<file path="src/rtl/redux_multiciclo.sv">
// redux_multiciclo -- multi-cycle Redux-V CPU core.
//
// Same 8-bit instruction format and four-register file as the single-cycle
// Redux-V, with a generic data width and external instruction/data memories
// reached through req/ack handshakes. Controlled by a FETCH/EXEC/MEM/HALT FSM.
//
// Handshake (both memory ports): req is driven combinationally from the FSM
// state and is high exactly in FETCH (imem) or MEM (dmem) while rst=0. Address,
// we and wdata stay stable while req is high. The memory completes the access
// by raising ack for one cycle (same cycle as req for zero wait states); the
// core consumes rdata in that cycle and drops req in the next. An ack seen
// while the matching req is low is ignored.
//
// Parameters:
//   DATA_W  register/ALU/data word width (8..32)
//   ADDR_W  pc and memory address width (4..16)
//
// Ports:
//   clk, rst                 clock; synchronous active-high reset
//   imem_req/addr/ack/rdata  instruction fetch port (addr = pc)
//   dmem_req/we/addr/wdata/ack/rdata  data port (addr = R[rb], wdata = R[ra])
//   pc                       address of the instruction in flight
//   halted                   high while the FSM is in HALT
//   fsm_state                current FSM state (0 FETCH, 1 EXEC, 2 MEM, 3 HALT)
//
// Optional feature, macro REDUX_PERF_EN: adds saturating 32-bit counters
//   ciclos      +1 every non-reset cycle while not halted
//   instrucoes  +1 per completed instruction (HALT included)

module redux_multiciclo #(
  parameter int DATA_W = 8,
  parameter int ADDR_W = 8
) (
  input  logic              clk,
  input  logic              rst,
  output logic              imem_req,
  output logic [ADDR_W-1:0] imem_addr,
  input  logic              imem_ack,
  input  logic [7:0]        imem_rdata,
  output logic              dmem_req,
  output logic              dmem_we,
  output logic [ADDR_W-1:0] dmem_addr,
  output logic [DATA_W-1:0] dmem_wdata,
  input  logic              dmem_ack,
  input  logic [DATA_W-1:0] dmem_rdata,
  output logic [ADDR_W-1:0] pc,
  output logic              halted,
  output logic [1:0]        fsm_state
`ifdef REDUX_PERF_EN
  ,
  output logic [31:0]       ciclos,
  output logic [31:0]       instrucoes
`endif
);

  typedef enum logic [1:0] {
    ST_FETCH = 2'd0,
    ST_EXEC  = 2'd1,
    ST_MEM   = 2'd2,
    ST_HALT  = 2'd3
  } state_t;

  localparam logic [3:0] OP_BRZR = 4'd0;
  localparam logic [3:0] OP_JI   = 4'd1;
  localparam logic [3:0] OP_LD   = 4'd2;
  localparam logic [3:0] OP_ST   = 4'd3;
  localparam logic [3:0] OP_ADDI = 4'd4;
  localparam logic [3:0] OP_NOT  = 4'd5;
  localparam logic [3:0] OP_AND  = 4'd6;
  localparam logic [3:0] OP_OR   = 4'd7;
  localparam logic [3:0] OP_XOR  = 4'd8;
  localparam logic [3:0] OP_ADD  = 4'd9;
  localparam logic [3:0] OP_SUB  = 4'd10;
  localparam logic [3:0] OP_SHL  = 4'd11;
  localparam logic [3:0] OP_SHR  = 4'd12;
  localparam logic [3:0] OP_MOVI = 4'd13;
  localparam logic [3:0] OP_HALT = 4'd14;
  localparam logic [3:0] OP_NOP  = 4'd15;

  state_t              state_q, state_d;
  logic [ADDR_W-1:0]   pc_q, pc_d, pc_inc;
  logic [7:0]          ir_q, ir_d;
  logic [DATA_W-1:0]   rf [4];

  logic [3:0]          op;
  logic [1:0]          ra, rb;
  logic [3:0]          imm;
  logic signed [3:0]   imm_s;
  logic [DATA_W-1:0]   rf_a, rf_b;
  logic [DATA_W-1:0]   sext_d;
  logic [ADDR_W-1:0]   sext_a;
  logic [4:0]          shamt;
  logic [DATA_W-1:0]   alu_res;

  logic                rf_we;
  logic [1:0]          rf_widx;
  logic [DATA_W-1:0]   rf_wdata;

  // Decode fields always come from IR; IR only changes on a fetch ack.
  assign op     = ir_q[7:4];
  assign ra     = ir_q[3:2];
  assign rb     = ir_q[1:0];
  assign imm    = ir_q[3:0];
  assign imm_s  = ir_q[3:0];
  assign rf_a   = rf[ra];
  assign rf_b   = rf[rb];
  // Signed size casts sign-extend the 4-bit immediate.
  assign sext_d = DATA_W'(imm_s);
  assign sext_a = ADDR_W'(imm_s);
  // Shift distance is R[rb] mod DATA_W (DATA_W need not be a power of two).
  assign shamt  = 5'(rf_b % DATA_W);
  assign pc_inc = pc_q + 1'b1;

  assign imem_addr  = pc_q;
  // Register value truncated or zero-extended to the address width.
  assign dmem_addr  = ADDR_W'(rf_b);
  assign dmem_wdata = rf_a;
  assign pc         = pc_q;
  assign halted     = (state_q == ST_HALT);
  assign fsm_state  = state_q;

  always_comb begin
    alu_res = '0;
    unique case (op)
      OP_ADDI: alu_res = rf[0] + sext_d;
      OP_NOT:  alu_res = ~rf_b;
      OP_AND:  alu_res = rf_a & rf_b;
      OP_OR:   alu_res = rf_a | rf_b;
      OP_XOR:  alu_res = rf_a ^ rf_b;
      OP_ADD:  alu_res = rf_a + rf_b;
      OP_SUB:  alu_res = rf_a - rf_b;
      OP_SHL:  alu_res = rf_a << shamt;
      OP_SHR:  alu_res = rf_a >> shamt;
      OP_MOVI: alu_res = DATA_W'(imm);
      default: alu_res = '0;
    endcase
  end

  always_comb begin
    state_d  = state_q;
    pc_d     = pc_q;
    ir_d     = ir_q;
    rf_we    = 1'b0;
    rf_widx  = ra;
    rf_wdata = alu_res;
    imem_req = 1'b0;
    dmem_req = 1'b0;
    dmem_we  = 1'b0;

    unique case (state_q)
      ST_FETCH: begin
        imem_req = 1'b1;
        if (imem_ack) begin
          ir_d    = imem_rdata;
          state_d = ST_EXEC;
        end
      end
      ST_EXEC: begin
        state_d = ST_FETCH;
        pc_d    = pc_inc;
        unique case (op)
          OP_LD, OP_ST: begin
            // pc advances only once the data access completes.
            state_d = ST_MEM;
            pc_d    = pc_q;
          end
          OP_HALT: begin
            state_d = ST_HALT;
            pc_d    = pc_q;
          end
          OP_BRZR: begin
            if (rf_a == '0) pc_d = ADDR_W'(rf_b);
          end
          OP_JI:   pc_d = pc_q + sext_a;
          OP_NOP:  ;
          OP_ADDI, OP_MOVI: begin
            rf_we   = 1'b1;
            rf_widx = 2'd0;
          end
          default: rf_we = 1'b1;
        endcase
      end
      ST_MEM: begin
        dmem_req = 1'b1;
        dmem_we  = (op == OP_ST);
        if (dmem_ack) begin
          if (op == OP_LD) begin
            rf_we    = 1'b1;
            rf_wdata = dmem_rdata;
          end
          pc_d    = pc_inc;
          state_d = ST_FETCH;
        end
      end
      ST_HALT: ;
    endcase

    // Requests drop in the very cycle reset is asserted.
    if (rst) begin
      imem_req = 1'b0;
      dmem_req = 1'b0;
      dmem_we  = 1'b0;
    end
  end

  always_ff @(posedge clk) begin
    if (rst) begin
      state_q <= ST_FETCH;
      pc_q    <= '0;
      ir_q    <= 8'hF0;
      for (int i = 0; i < 4; i++) rf[i] <= '0;
    end else begin
      state_q <= state_d;
      pc_q    <= pc_d;
      ir_q    <= ir_d;
      if (rf_we) rf[rf_widx] <= rf_wdata;
    end
  end

`ifdef REDUX_PERF_EN
  logic instr_done;

  // An instruction completes in EXEC unless it needs the data port, in which
  // case it completes on the data ack.
  assign instr_done = ((state_q == ST_EXEC) && (op != OP_LD) && (op != OP_ST)) ||
                      ((state_q == ST_MEM) && dmem_ack);

  always_ff @(posedge clk) begin
    if (rst) begin
      ciclos     <= '0;
      instrucoes <= '0;
    end else begin
      if (!halted && (ciclos != '1)) ciclos <= ciclos + 1'b1;
      if (instr_done && (instrucoes != '1)) instrucoes <= instrucoes + 1'b1;
    end
  end
`endif

endmodule

</file>
<file path="config.mk">
export PLATFORM = ihp-sg13g2
export DESIGN_NAME = redux_multiciclo
export DESIGN_NICKNAME = d
export VERILOG_FILES = /design/src/rtl/redux_multiciclo.sv
export SDC_FILE = /design/constraint.sdc
export NUM_CORES = 1
export LEC_CHECK = 0
export ABC_AREA = 1
export BUFFER_PORTS_ARGS = -buffer_cell sg13g2_buf_2
export CAP_MARGIN = 25
export CORE_MARGIN = 17
export CORE_UTILIZATION = 60
export DETAILED_ROUTE_END_ITERATION = 6
export GPL_ROUTABILITY_DRIVEN = 0
export PLACE_DENSITY = 0.89
export SLEW_MARGIN = 20
export SYNTH_ARGS = -nofsm -noshare
export SYNTH_HDL_FRONTEND = slang
export SYNTH_SLANG_ARGS = --single-unit
</file>
<file path="constraint.sdc">
create_clock -name clk -period 2 [get_ports clk]
set_input_delay 0.3 -clock clk [delete_from_list [all_inputs] [get_ports clk]]
set_output_delay 0.3 -clock clk [all_outputs]
set_load 0.1 [all_outputs]
</file>
<file path="ihp-sg13g2_excerpts/config.mk">
# Some lines of ihp-sg13g2/config.mk
# A value set with ?= is a default, which the design's own settings replace.
export DONT_USE_CELLS += \
sg13g2_lgcp_1 \
sg13g2_sighold \
sg13g2_slgcp_1 \
sg13g2_dfrbp_2
export IO_PLACER_V ?= Metal2
export IO_PLACER_H ?= Metal3
export MIN_ROUTING_LAYER    ?= Metal2
export MAX_ROUTING_LAYER    ?= Metal5
</file>
<file path="ihp-sg13g2_excerpts/tech.lef">
# Some lines of ihp-sg13g2/lef/sg13g2_tech.lef
LAYER Metal1
  TYPE ROUTING ;
  DIRECTION HORIZONTAL ;
  PITCH 0.42 ;
  WIDTH 0.16 ;
END Metal1
LAYER Metal2
  TYPE ROUTING ;
  DIRECTION VERTICAL ;
  PITCH 0.48 ;
  WIDTH 0.20 ;
END Metal2
LAYER Metal3
  TYPE ROUTING ;
  DIRECTION HORIZONTAL ;
  PITCH 0.42 ;
  WIDTH 0.20 ;
END Metal3
LAYER Metal4
  TYPE ROUTING ;
  DIRECTION VERTICAL ;
  PITCH 0.48 ;
  WIDTH 0.20 ;
END Metal4
LAYER Metal5
  TYPE ROUTING ;
  DIRECTION HORIZONTAL ;
  PITCH 0.42 ;
  WIDTH 0.20 ;
END Metal5
# Some lines of ihp-sg13g2/lef/sg13g2_stdcell.lef
SITE CoreSite
  CLASS CORE ;
  SIZE 0.48 BY 3.78 ;
END CoreSite
</file>
<file path="ihp-sg13g2_excerpts/setRC.tcl">
# Some lines of ihp-sg13g2/setRC.tcl
# kohm/um and pF/um, for estimates until the routed wires are extracted.
set_layer_rc -layer Metal2 -resistance 2.53519E-03 -capacitance 1.69121E-04
set_layer_rc -layer Metal3 -resistance 1.54329E-03 -capacitance 1.82832E-04
set_layer_rc -layer Metal4 -resistance 6.31424E-04 -capacitance 1.66454E-04
set_layer_rc -layer Metal5 -resistance 6.84051E-04 -capacitance 8.57431E-05
set_wire_rc -signal -resistance 2.07259E-03 -capacitance 1.73072E-04
set_wire_rc -clock -resistance 2.48603E-03 -capacitance 1.44812E-04
</file>
<file path="ihp-sg13g2_excerpts/cells.lib">
/* Parts of the Liberty data used for synthesis and timing (excerpt, values as in the source). It
   holds, for a selection of cell families, the type with the most total area after synthesis of run
   1. It also covers part of the worst setup path after layout of run 1. Delay tables are given for
   some arcs of that path, cut to the rows and columns near its slews and loads. Where several
   tables fit an arc's edges, the slowest sets its delay; tables that set no delay on this path are
   left out. Other cells, attributes and tables are omitted. */
/* ihp-sg13g2/lib/sg13g2_stdcell_typ_1p20V_25C.lib */
library (sg13g2_stdcell_typ_1p20V_25C) {
  delay_model : table_lookup;
  capacitive_load_unit (1,pf);
  leakage_power_unit : "1pW";
  time_unit : "1ns";
  voltage_unit : "1V";
  input_threshold_pct_fall : 50;
  input_threshold_pct_rise : 50;
  nom_temperature : 25;
  nom_voltage : 1.2;
  output_threshold_pct_fall : 50;
  output_threshold_pct_rise : 50;
  slew_lower_threshold_pct_fall : 20;
  slew_lower_threshold_pct_rise : 20;
  slew_upper_threshold_pct_fall : 80;
  slew_upper_threshold_pct_rise : 80;
  operating_conditions (sg13g2_stdcell_typ_1p20V_25C) {
    process : 1;
    temperature : 25;
    voltage : 1.2;
  }
  lu_table_template (TIMING_DELAY_7x7ds1) {
    variable_1 : input_net_transition;
    variable_2 : total_output_net_capacitance;
  }
  cell (sg13g2_a21oi_1) {
    area : 9.072;
    cell_leakage_power : 114.477;
    pin (Y) {
      direction : "output";
      function : "!((A1*A2)+B1)";
    }
    pin (A1) {
      direction : "input";
      capacitance : 0.00301392;
    }
    pin (A2) {
      direction : "input";
      capacitance : 0.00304949;
    }
    pin (B1) {
      direction : "input";
      capacitance : 0.00287829;
    }
  }
  cell (sg13g2_a21oi_2) {
    area : 14.5152;
    pin (Y) {
      direction : "output";
      function : "!((A1*A2)+B1)";
      timing () {
        related_pin : "A1";
        timing_sense : negative_unate;
        timing_type : combinational;
        cell_rise (TIMING_DELAY_7x7ds1) {
          index_1 ("0.0186, 0.0966, 0.174, 0.3294");
          index_2 ("0.001, 0.0468");
          values ( \
            "0.0426892, 0.17852", \
            "0.0672979, 0.210893", \
            "0.0802396, 0.238021", \
            "0.0951889, 0.285704" \
          );
        }
      }
    }
    pin (A1) {
      direction : "input";
      capacitance : 0.00581304;
    }
    pin (A2) {
      direction : "input";
      capacitance : 0.00608028;
    }
    pin (B1) {
      direction : "input";
      capacitance : 0.00564011;
    }
  }
  cell (sg13g2_dfrbpq_1) {
    area : 48.9888;
    cell_leakage_power : 510.516;
    pin (Q) {
      direction : "output";
      function : "IQ";
      timing () {
        related_pin : "CLK";
        timing_sense : non_unate;
        timing_type : rising_edge;
        cell_rise (TIMING_DELAY_7x7ds1) {
          index_1 ("0.0186, 0.0966");
          index_2 ("0.0234, 0.039, 0.0648");
          values ( \
            "0.221556, 0.264872, 0.336742", \
            "0.259702, 0.303134, 0.374646" \
          );
        }
      }
    }
    pin (CLK) {
      direction : "input";
      capacitance : 0.00276968;
    }
    pin (D) {
      direction : "input";
      capacitance : 0.00141962;
    }
    pin (RESET_B) {
      direction : "input";
      capacitance : 0.00508666;
    }
    ff (IQ,IQN) {
      clear : "RESET_B'";
      clocked_on : "CLK";
      next_state : "D";
    }
  }
  cell (sg13g2_nand2_1) {
    area : 7.2576;
    cell_leakage_power : 81.2456;
    pin (Y) {
      direction : "output";
      function : "!(A*B)";
    }
    pin (A) {
      direction : "input";
      capacitance : 0.00288593;
    }
    pin (B) {
      direction : "input";
      capacitance : 0.00297812;
    }
  }
  cell (sg13g2_nand2_2) {
    area : 10.8864;
    pin (Y) {
      direction : "output";
      function : "!(A*B)";
      timing () {
        related_pin : "B";
        timing_sense : negative_unate;
        timing_type : combinational;
        cell_fall (TIMING_DELAY_7x7ds1) {
          index_1 ("0.0966, 0.174, 0.3294");
          index_2 ("0.001, 0.0468");
          values ( \
            "0.0573555, 0.170153", \
            "0.0707263, 0.201703", \
            "0.0874377, 0.253501" \
          );
        }
      }
    }
    pin (A) {
      direction : "input";
      capacitance : 0.00559162;
    }
    pin (B) {
      direction : "input";
      capacitance : 0.00571313;
    }
  }
  cell (sg13g2_nor2_1) {
    area : 7.2576;
    cell_leakage_power : 82.9235;
    pin (Y) {
      direction : "output";
      function : "!(A+B)";
    }
    pin (A) {
      direction : "input";
      capacitance : 0.00304068;
    }
    pin (B) {
      direction : "input";
      capacitance : 0.00291906;
    }
  }
  cell (sg13g2_o21ai_1) {
    area : 9.072;
    cell_leakage_power : 126.64;
    pin (Y) {
      direction : "output";
      function : "!((A1+A2)*B1)";
      timing () {
        related_pin : "A2";
        timing_sense : negative_unate;
        timing_type : combinational;
        cell_fall (TIMING_DELAY_7x7ds1) {
          index_1 ("0.0966, 0.174");
          index_2 ("0.001, 0.0234, 0.039");
          values ( \
            "0.0625656, 0.168741, 0.233757", \
            "0.0752713, 0.197652, 0.26575" \
          );
        }
      }
    }
    pin (A1) {
      direction : "input";
      capacitance : 0.00337155;
    }
    pin (A2) {
      direction : "input";
      capacitance : 0.0033406;
    }
    pin (B1) {
      direction : "input";
      capacitance : 0.00320963;
    }
  }
  cell (sg13g2_xor2_1) {
    area : 14.5152;
    pin (X) {
      direction : "output";
      function : "(A^B)";
      timing () {
        related_pin : "A";
        timing_sense : positive_unate;
        timing_type : combinational;
        when : "!B";
        cell_rise (TIMING_DELAY_7x7ds1) {
          index_1 ("0.0966, 0.174");
          index_2 ("0.001, 0.0234, 0.039");
          values ( \
            "0.108702, 0.241829, 0.332504", \
            "0.133612, 0.266107, 0.356604" \
          );
        }
      }
    }
    pin (A) {
      direction : "input";
      capacitance : 0.00574527;
    }
    pin (B) {
      direction : "input";
      capacitance : 0.00513561;
    }
  }
}
</file>
Cells and area after synthesis of run 1, for the excerpt's cell types
{ "synth_cell_usage": {"columns": ["cell_type", "n", "total_area_um2"], "rows": [
  ["dfrbpq_1", 54, 2645.4],
  ["nand2_1", 159, 1154.0],
  ["o21ai_1", 105, 952.6],
  ["a21oi_1", 67, 607.8],
  ["nor2_1", 82, 595.1],
  ["nand2_2", 19, 206.8],
  ["xor2_1", 9, 130.6],
  ["a21oi_2", 2, 29.0],
  ["other types (25)", 274, 2512.6],
  ["total", 771, 8834.0]
]} }

Cell delays on the worst setup path of the routed design of run 1
With extracted wires. A load is pins plus wire; the timer also models wire resistance, so a delay can differ from the table's value at that load.
{ "layout_path_start": {"path_kind": "reg-to-reg", "launch_clock_arrival_ns": 0.2438} }
{ "layout_arcs": {"columns": ["cell_type", "pins", "edge_in_out", "input_wire_delay_ns", "input_transition_ns", "load_cap_pF", "cell_delay_ns"], "rows": [
  ["dfrbpq_1", "CLK->Q", "rise->rise", 0.0000, 0.0600, 0.0344, 0.2723],
  ["xor2_1", "A->X", "rise->rise", 0.0002, 0.1447, 0.0079, 0.1652],
  ["nand2_1", "A->Y", "rise->fall", 0.0001, 0.0984, 0.0096, 0.0964],
  ["o21ai_1", "B1->Y", "fall->rise", 0.0001, 0.0757, 0.0145, 0.0988],
  ["o21ai_1", "A2->Y", "rise->fall", 0.0003, 0.1732, 0.0078, 0.1122],
  ["nor2_1", "B->Y", "fall->rise", 0.0001, 0.0712, 0.0065, 0.0853],
  ["a21oi_1", "B1->Y", "rise->fall", 0.0000, 0.0773, 0.0199, 0.0978],
  ["a21oi_2", "A1->Y", "fall->rise", 0.0003, 0.1558, 0.0193, 0.1387],
  ["nand4_1", "A->Y", "rise->fall", 0.0002, 0.1070, 0.0054, 0.1231],
  ["o21ai_1", "B1->Y", "fall->rise", 0.0001, 0.1086, 0.0160, 0.1191],
  ["nand2_1", "A->Y", "rise->fall", 0.0003, 0.1879, 0.0093, 0.1188],
  ["a221oi_1", "B2->Y", "fall->rise", 0.0002, 0.0902, 0.0152, 0.2614],
  ["nand2_2", "B->Y", "rise->fall", 0.0004, 0.2484, 0.0214, 0.1442],
  ["nand3_1", "A->Y", "fall->rise", 0.0002, 0.0996, 0.0060, 0.0683],
  ["nand2_1", "A->Y", "rise->fall", 0.0001, 0.0596, 0.0018, 0.0456]
]} }
{ "layout_capture": {"arrival_time_ns": 2.1933, "t_required_ns": 2.1246, "path_slack_ns": -0.0687} }

==> metrics.md, run 1 <==
| Metric | Value |
|---|---|
| CP Max Fanout | 5 |
| Final-layout fill cell count | 677 |
| Detailed Place HPWL | 18,400 µm |
| Detail Route Antenna Nets | 0 |
| FF/Latch Area | 2650 µm² |
| Post-route setup slack | -0.0687 ns |
| Multi-input logic area | 5390 µm² |
| Top FF cell, synth | dfrbpq_1 |
| Slew Limit Fails | 0 |
| Worst setup EP type | flip-flop |
| Most common cell after layout, fill and taps aside | nand2_1 |
| Required time of the critical path | 2.12 ns |
| Initial cell density of the core | 62.3% |
| Final nets | 968 |
| Pre-CTS WS | -0.0561 ns |
| Synth Instances | 771 |
| Final hold vios | 0 |
| Clk Tree Root Cell | buf_4 |
| Synthesized area per cell | 11.5 µm² |
| Path type of the worst min-delay path | input pin to flip-flop |
| Initial antenna violation count | 0 |
| Die H | 155 µm |
| Routed vias/inst | 6.52 |
| Pwr per Cell Area | 282 nW/µm² |
| Vias | 6,182 |
| Critical path class | flip-flop to flip-flop |
| Port Buffers | 57 |
| Gr usage total | 12.6% |
| Largest net degree at the start of global routing | 9 |
| Post-CTS Hold Fix Bufs | 0 |
| Cell variety after synth | 33 |
| # placed instances | 916 |
| Final worst path period need | 2.07 ns |
| Initial DRC Count | 772 |
| HP Start | imem_rdata[5] |
| Die Wd | 155 µm |
| Worst-Skew Late Latency | 0.24 ns |
| Worst Skew | 0.0111 ns |
| Pleak | 297 nW |
| Maximum VDD drop | 0.00605 V |
| GRT overflow | 0 |
| Share of cells above drive strength 1 | 15.3% |
| Failing checks | negative setup slack |
| Final Setup Violations | 4 |
| WL/cell | 24.8 µm |
| Core Footprint | 14,200 µm² |
| Io pins | 58 |
| Ant diodes | 0 |
| Syn. warnings | 1 |
| Reg2reg start | ir_q[1]$_SDFFE_PP0P_ |
| First-pass GRT wire length | 35,400 µm |
| CTS tree | done |
| DRC | 0 |
| Actual slew at the worst max-slew pin | 0.454 ns |
| Die area | 24,100 µm² |
| Setup TNS | -0.256 ns |
| Sequential share of the synthesized area | 29.9% |
| Max-fanout violation count | 0 |
| Standard-cell row count | 31 |
| Status | finished, violations left |
| First-pass iteration count of the detailed router | 5 |
| Synthesized area | 8830 µm² |
| Critical Path Source Type | flip-flop |
| Htree depth | 3 |
| Clk pin slew, worst setup/hold paths | 0.06 ns |
| Max Cap Violations | 0 |
| Slew headroom | 81.9% |
| Most frequent cells in the layout | 148 x nand2_1, 105 x o21ai_1, 83 x inv_1 |
| Synthesized flop and latch total | 54 |
| FMAX | 483 MHz |
| Final wirelength | 23,500 µm |
| Area Overhead vs Synth | 17.0% |
| # Taps | 0 |
| Final cell count without fillers | 948 |
| TritonCTS buffer count | 9 |
| Fin crit share | 103% |
| RSZ-0062 raised after global routing | true |
| Clk sinks | 54 |
| CP startpoint | ir_q[1]$_SDFFE_PP0P_ |
| CTS max path bufs | 2 |
| Number of global-route vias before repair | 5,429 |
| WP data arrival | 2.19 ns |
[registers in the layout (all words and copies together) (netlist names), named ones only]
name	cells
fsm_state	2
ir_q	8
rf	32
imem_addr	8
[repair_timing]
item | in CTS | in global routing
setup buffers | 1 | 20
endpoints found under the setup margin | 16 | 41
pin swaps | 1 | 16
gates resized for setup | 1 | 37
[logic make-up (layout without fill, tap and decap cells)]
family | after synthesis | after routing | share of synthesized area (%)
AND/OR/NAND/NOR | 362 | 362 | 33.3
AO/OA/AOI/OAI | 201 | 201 | 22.0
buffers and inverters | 125 | 249 | 10.2
flip-flops | 54 | 54 | 29.9
XOR/XNOR | 28 | 28 | 4.60
other | 1 | 54 | 0.0822
[routing by layer]
layer / wire length, µm / vias to the layer above / part of all wire, % / GRT usage, %
Metal5: 200 / - / 0.85 / 0
Metal4: 2870 / 47 / 12 / 1.00
Metal3: 10000 / 528 / 43 / 19.8
Metal2: 10400 / 2727 / 44 / 30.8
Metal1: - / 2880 / - / -
[through the flow]
stage,instance area (µm²),utilization (%),power [mW],hold slack [ns]
after global routing,10300,72.9,3.04,0.239
after CTS,10100,70.9,2.86,0.253
after floorplan,9230,-,2.23,0.268
final,10300,72.9,2.92,0.267
after detailed placement,9900,69.9,2.44,0.288
after global placement,9900,69.9,2.42,0.279
[path summary, 6_finish.rpt]
check / to / slack (ns) / cells past startpoint
setup / recovery: rf[0][7]$_SDFFCE_PN0P_ / -0.07 / 14
hold / removal: ir_q[5]$_SDFFE_PP1P_ / 0.27 / 3
setup reg to reg: rf[0][7]$_SDFFCE_PN0P_ / -0.07 / 14
hold reg to reg: rf[2][4]$_SDFFCE_PN0P_ / 0.30 / 2
[synthesized netlist by cell type (7+ instances only)]
cell type	instances	area, µm²
nand2_1	159	1150
o21ai_1	105	953
inv_1	86	468
nor2_1	82	595
a21oi_1	67	608
dfrbpq_1	54	2650
nand3_1	38	345
buf_1	20	145
nand2_2	19	207
xnor2_1	19	276
nand2b_1	17	154
a221oi_1	12	174
nor3_1	12	109
nand4_1	9	98.0
xor2_1	9	131
a22oi_1	8	86.8
a21o_1	7	88.9
nor2b_1	7	63.5
nor4_1	7	76.2
[worst max-delay path: stages (launching register included)]
cell      delay (ns)
dfrbpq_1        0.27
xor2_1          0.17
nand2_1         0.10
o21ai_1         0.10
o21ai_1         0.11
nor2_1          0.09
a21oi_1         0.10
a21oi_2         0.14
nand4_1         0.12
o21ai_1         0.12
nand2_1         0.12
a221oi_1        0.26
nand2_2         0.14
nand3_1         0.07
nand2_1         0.05
[final cells by class]
| type | instances | share of cell area (%) |
|---|---|---|
| multi-input cells | 591 | 52.1 |
| clock buffers | 9 | 1.26 |
| inverters | 95 | 5.42 |
| tie cells | 54 | 3.79 |
| clock inverters | 2 | 0.105 |
| flip-flops and latches | 54 | 25.7 |
| repair buffers | 143 | 11.7 |
[power breakdown]
group | switching, mW | total, mW | internal, mW
Sequential | 0.0404 | 1.54 | 1.50
Clock | 0.245 | 0.414 | 0.169
Combinational | 0.693 | 0.965 | 0.272
(Power assumes the default switching activity.)
==> run 2: changes to the inputs <==
- ABC_AREA: 1 -> 0
- PLACE_DENSITY: 0.89 -> 0.88
==> run 2 against run 1 <==
Net effect:
- core utilization increased by 2.0 points
- the run still ends with negative setup slack unresolved
- die area increased by 5.8%
- sequential share of layout area decreased by 2.3 points
- clock skew increased by 0.0043 ns
- critical path type unchanged
- power decreased by 18%
==> metrics.md, run 2 <==
| Metric | Value |
|---|---|
| Detail Route Antenna Nets | 0 |
| Synth Instances | 727 |
| # Taps | 0 |
| Critical Path Source Type | flip-flop |
| CP Max Fanout | 5 |
| Initial DRC Count | 731 |
| Final worst path period need | 2.41 ns |
| Synthesized flop and latch total | 54 |
| Metal4 Track Usage GR | 2.35% |
| Worst setup EP type | flip-flop |
| Core Footprint | 15,200 µm² |
| TritonCTS buffer count | 9 |
| Synthesized area | 9490 µm² |
| Gr usage total | 13.1% |
| Max-fanout violation count | 0 |
| Final Setup Violations | 27 |
| Final hold vios | 0 |
| Max Cap Violations | 0 |
| Sequential share of the synthesized area | 27.9% |
| Synth top cells by count | 87 x nand2_1, 78 x nor2_1, 72 x o21ai_1, 61 x buf_1, 58 x a21oi_1 |
| Failing checks | negative setup slack |
| Final wirelength | 28,000 µm |
| Final-layout fill cell count | 670 |
| Fin util | 74.9% |
| Fin crit share | 120% |
| Port Buffers | 57 |
| Worst Skew | 0.0154 ns |
| Htree depth | 3 |
| Most common cell after layout, fill and taps aside | buf_1 |
| Metal3 usage | 18.0% |
| Share of cells above drive strength 1 | 14.6% |
| Pwr per Cell Area | 211 nW/µm² |
| Total Power | 2.39 mW |
| Path type of the worst min-delay path | input pin to flip-flop |
| # placed instances | 897 |
| Clk pin slew, worst setup/hold paths | 0.05 ns |
| Die H | 160 µm |
| Routed vias/inst | 7.10 |
| Placed inst area | 10,800 µm² |
| Final instance area | 11,400 µm² |
| Post-route setup slack | -0.406 ns |
| WL/cell | 29.8 µm |
| Ant diodes | 0 |
| Most frequent cells in the layout | 143 x buf_1, 84 x nand2_1, 83 x buf_2 |
| Largest net degree at the start of global routing | 9 |
| Top FF cell, synth | dfrbpq_1 |
| Die area | 25,500 µm² |
| Syn. warnings | 1 |
| GRT overflow | 0 |
| Pleak | 306 nW |
| Synth area leader | dfrbpq_1 |
| Required time of the critical path | 2.11 ns |
| Most common cell in the netlist | nand2_1 |
| Initial cell density of the core | 62.7% |
| WP data arrival | 2.51 ns |
| Area Overhead vs Synth | 19.6% |
| Maximum VDD drop | 0.00529 V |
| Final cell count without fillers | 941 |
| Setup TNS | -5.96 ns |
| Critical path class | flip-flop to flip-flop |
| Detailed Place HPWL | 19,900 µm |
| Io pins | 58 |
| RSZ-0062 raised after global routing | true |
| Slew headroom | 83.2% |
| Cell variety after synth | 38 |
| First-pass GRT wire length | 38,900 µm |
| First-pass iteration count of the detailed router | 5 |
| Worst-Skew Late Latency | 0.24 ns |
| Max reg flops | 32 |
| GRT Metal2 Usage | 34.3% |
| Synthesized area per cell | 13.1 µm² |
| Yosys top cell area share | 27.9% |
| Most Crowded Layer GR | Metal2 |
| Number of global-route vias before repair | 5,743 |
| Clk sinks | 54 |
| Clk Tree Root Cell | buf_4 |
| Vias | 6,677 |
| Initial antenna violation count | 0 |
| Status | finished, violations left |
| Slew Limit Fails | 0 |
| Die Wd | 160 µm |
| Standard-cell row count | 32 |
| CTS tree | done |
| Synth area leaders | dfrbpq_1 28%, o21ai_1 6.9%, mux4_1 6.8% |
| CTS max path bufs | 2 |
| DRC | 0 |
| Actual slew at the worst max-slew pin | 0.422 ns |
| Final nets | 957 |
| FMAX | 416 MHz |
| Top reg by flops | rf |
[run 2: what timing repair did]
| item | CTS | global route |
|---|---|---|
| setup buffers | 12 | 17 |
| hold buffers | 0 | 0 |
| setup endpoints to repair | 32 | 40 |
| pin swaps | 8 | 11 |
| gates cloned | 0 | 0 |
| resized for setup | 16 | 22 |
| hold endpoints to repair | 0 | 0 |
[run 2: cell families after synthesis]
kind of cell	synth area share (%)
other	0.0764
buffers and inverters	8.75
AO/OA/AOI/OAI	20.1
AND/OR/NAND/NOR	27.9
flip-flops	27.9
multiplexers	8.18
XOR/XNOR	7.19
[run 2: through the flow]
step	hold slack, ns	worst slack, ns
5_1_grt	0.253	-0.468
3_3_place_gp	0.315	-0.0583
2_1_floorplan	0.281	-0.166
4_1_cts	0.239	-0.123
6_report	0.264	-0.406
3_5_place_dp	0.342	-0.174
[run 2: cell type report]
| cell class | instances | area [µm²] | area share [%] |
|---|---|---|---|
| Sequential cell | 54 | 2650 | 23.4 |
| Clock buffer | 13 | 160 | 1.41 |
| Multi-Input combinational cell | 570 | 6160 | 54.3 |
| Timing Repair Buffer | 228 | 1870 | 16.4 |
| Inverter | 20 | 109 | 0.959 |
| Clock inverter | 2 | 10.9 | 0.0959 |
| Tie cell | 54 | 392 | 3.45 |
[run 2: where the power goes]
group / switching, mW / internal, mW
registers: 0.0300 / 1.48
logic: 0.274 / 0.158
clock network: 0.261 / 0.192
total: 0.564 / 1.83
[run 2: final timing paths]
kind         slack (ns)                    from                     end  cells after the start
min                0.26           imem_rdata[3]    ir_q[3]$_SDFFE_PP0P_                      3
max               -0.41               flip-flop      rf[3][7]$_DFFE_PP_                     13
min reg2reg        0.36  rf[1][0]$_SDFFCE_PN0P_  rf[1][0]$_SDFFCE_PN0P_                      2
max reg2reg       -0.41               flip-flop      rf[3][7]$_DFFE_PP_                     13
[run 2: critical path, cell delays in order, from the launching register on]
cell and delay [ns]:
dfrbpq_2 0.24, buf_2 0.11, buf_4 0.13, mux4_1 0.26, buf_2 0.13, nor4_1 0.30
nor4_2 0.13, buf_1 0.11, nand3_1 0.06, and4_1 0.21, a21oi_1 0.10, a221oi_1 0.13
mux2_2 0.27, a21oi_2 0.09
[run 2: metal layers]
metal | routed length [µm] | vias up | part of all wire, %
Metal3 | 10600 | 704 | 38
Metal2 | 12400 | 2998 | 44
Metal5 | 159 | - | 0.57
Metal1 | - | 2945 | -
Metal4 | 4810 | 30 | 17
==> run 3: changes to the inputs <==
- BUFFER_PORTS_ARGS: -buffer_cell sg13g2_buf_2 -> not set
- DONT_BUFFER_PORTS: not set -> 1
- PLACE_DENSITY: 0.88 -> 0.84
- clock period: 2 -> 2.8 ns (I/O delays scaled with it)
==> run 3 against run 2 <==
Net effect:
- the flow now finishes without violations
- global-route usage shrank 1.4 points
- final cell count down 17%
- register-to-register slack improved by 0.60 ns
- design area shrank 13%
==> metrics.md, run 3 (same netlist as run 2, synthesis figures left out) <==
| Metric | Value |
|---|---|
| Die Wd | 160 µm |
| Pwr per Cell Area | 165 nW/µm² |
| Worst R2R Path Depth | 12 |
| Area Overhead vs Synth | 3.78% |
| Vias | 5,484 |
| Pleak | 369 nW |
| Share of cells above drive strength 1 | 2.94% |
| FMAX | 384 MHz |
| # Taps | 0 |
| Final hold slack | 0.234 ns |
| Most frequent cells in the layout | 87 x nand2_1, 78 x nor2_1, 72 x o21ai_1 |
| Initial DRC Count | 522 |
| Maximum VDD drop | 0.00368 V |
| Top reg by flops | rf |
| Port Buffers | 0 |
| Io pins | 58 |
| Die area | 25,500 µm² |
| Metal3 routed WL | 9100 µm |
| Top Metal Used | Metal5 |
| Post-route setup slack | 0.199 ns |
| CTS max path bufs | 2 |
| Required time of the critical path | 2.91 ns |
| CTS tree | done |
| Number of setup buffers added after CTS | 0 |
| CP Max Fanout | 6 |
| Multi-input logic area | 6010 µm² |
| PostCTS Resize Cnt | 0 |
| Capture point of the worst path | rf[1][7]$_SDFFCE_PN0P_ |
| Clk Tree Root Cell | buf_4 |
| Critical path class | flip-flop to flip-flop |
| Actual slew at the worst max-slew pin | 0.865 ns |
| Final nets | 802 |
| Detailed Place HPWL | 17,900 µm |
| Setup TNS | 0 ns |
| Worst setup EP type | flip-flop |
| WP data arrival | 2.71 ns |
| Pre-CTS WS | 0.275 ns |
| Htree depth | 3 |
| Slew headroom | 65.5% |
| Standard-cell row count | 32 |
| Status | completed |
| Worst-Skew Late Latency | 0.24 ns |
| Routed vias/inst | 7.01 |
| Max-fanout violation count | 0 |
| DRC | 0 |
| GRT overflow | 0 |
| Path type of the worst min-delay path | input pin to flip-flop |
| Die H | 160 µm |
| Largest net degree at the start of global routing | 28 |
| Most common cell after layout, fill and taps aside | nand2_1 |
| Final wirelength | 22,100 µm |
| Final-layout fill cell count | 793 |
| Core Footprint | 15,200 µm² |
| Setup slack, reg-to-reg | 0.20 ns |
| Slew Limit Fails | 0 |
| Final cell count without fillers | 782 |
| Worst R2R End | rf[1][7]$_SDFFCE_PN0P_ |
| RSZ-0062 raised after global routing | false |
| FF/Latch Area | 2650 µm² |
| Max Cap Violations | 0 |
| Fin util | 65.0% |
| Wl on Metal2 | 10,700 µm |
| Fin crit share | 92.9% |
| Gr usage total | 11.6% |
| Detail Route Antenna Nets | 0 |
| Initial cell density of the core | 62.7% |
| Final Setup Violations | 0 |
| Worst hold stages | 1 |
| Max reg flops | 32 |
| Clk pin slew, worst setup/hold paths | 0.05 ns |
| Post-CTS Hold Fix Bufs | 0 |
| Total Power | 1.63 mW |
| First-pass iteration count of the detailed router | 5 |
| Initial antenna violation count | 0 |
| Clk sinks | 54 |
| Metal4 routed WL | 2210 µm |
| Placed inst area | 9710 µm² |
| # placed instances | 771 |
| TritonCTS buffer count | 9 |
| First-pass GRT wire length | 34,800 µm |
| Ant diodes | 0 |
| Final instance area | 9850 µm² |
| Worst Skew | 0.00568 ns |
| WL/cell | 28.2 µm |
| Critical Path Source Type | flip-flop |
| Number of global-route vias before repair | 5,197 |
| Final worst path period need | 2.60 ns |
| Final hold vios | 0 |
run 3: cell count changes in the layout (fill, tap and decap cells not counted), moves of 6 or more:
| cell | delta |
|---|---|
| buf_2 | -78 |
| buf_1 | -76 |
| a21oi_1 | +7 |
| a21oi_2 | -7 |
| nor3_1 | +6 |
| nor3_2 | -6 |
run 3: worst min path at each step:
stage | endpoint | startpoint
global placement | rf[2][0]$_SDFFCE_PN0P_ | rf[2][0]$_SDFFCE_PN0P_
detailed placement | rf[3][1]$_DFFE_PP_ | rf[3][1]$_DFFE_PP_
CTS | imem_addr[7]$_SDFFE_PP0P_ | rst
finish | imem_addr[7]$_SDFFE_PP0P_ | rst
global route | rf[0][4]$_SDFFCE_PN0P_ | rst
floorplan | rf[2][0]$_SDFFCE_PN0P_ | rf[2][0]$_SDFFCE_PN0P_
run 3: where the power goes:
group / total [mW] / internal, mW / switching [mW]
clock network: 0.292 / 0.121 / 0.171
logic: 0.254 / 0.0903 / 0.163
registers: 1.08 / 1.06 / 0.0240
run 3: cell type report:
type,count,share of cell area [%]
multi-input cells,570,61.0
flip-flops and latches,54,26.8
clock inverters,2,0.110
repair buffers,73,5.63
inverters,20,1.10
tie cells,54,3.98
clock buffers,9,1.33
run 3: critical path, stage by stage (launching register included):
cell and delay, ns:
dfrbpq_1 0.33, buf_1 0.22, mux4_1 0.34, inv_1 0.18
nor4_1 0.10, nor4_2 0.25, nand3_1 0.13, a21o_1 0.13
and4_1 0.15, nand2b_1 0.12, a221oi_1 0.18, mux2_2 0.26
a21oi_1 0.09
run 3: metal layers:
layer   vias up  track usage, %
Metal1     2622               -
Metal5        -               0
Metal3      350            16.4
Metal2     2503            30.7
Metal4        9            1.42
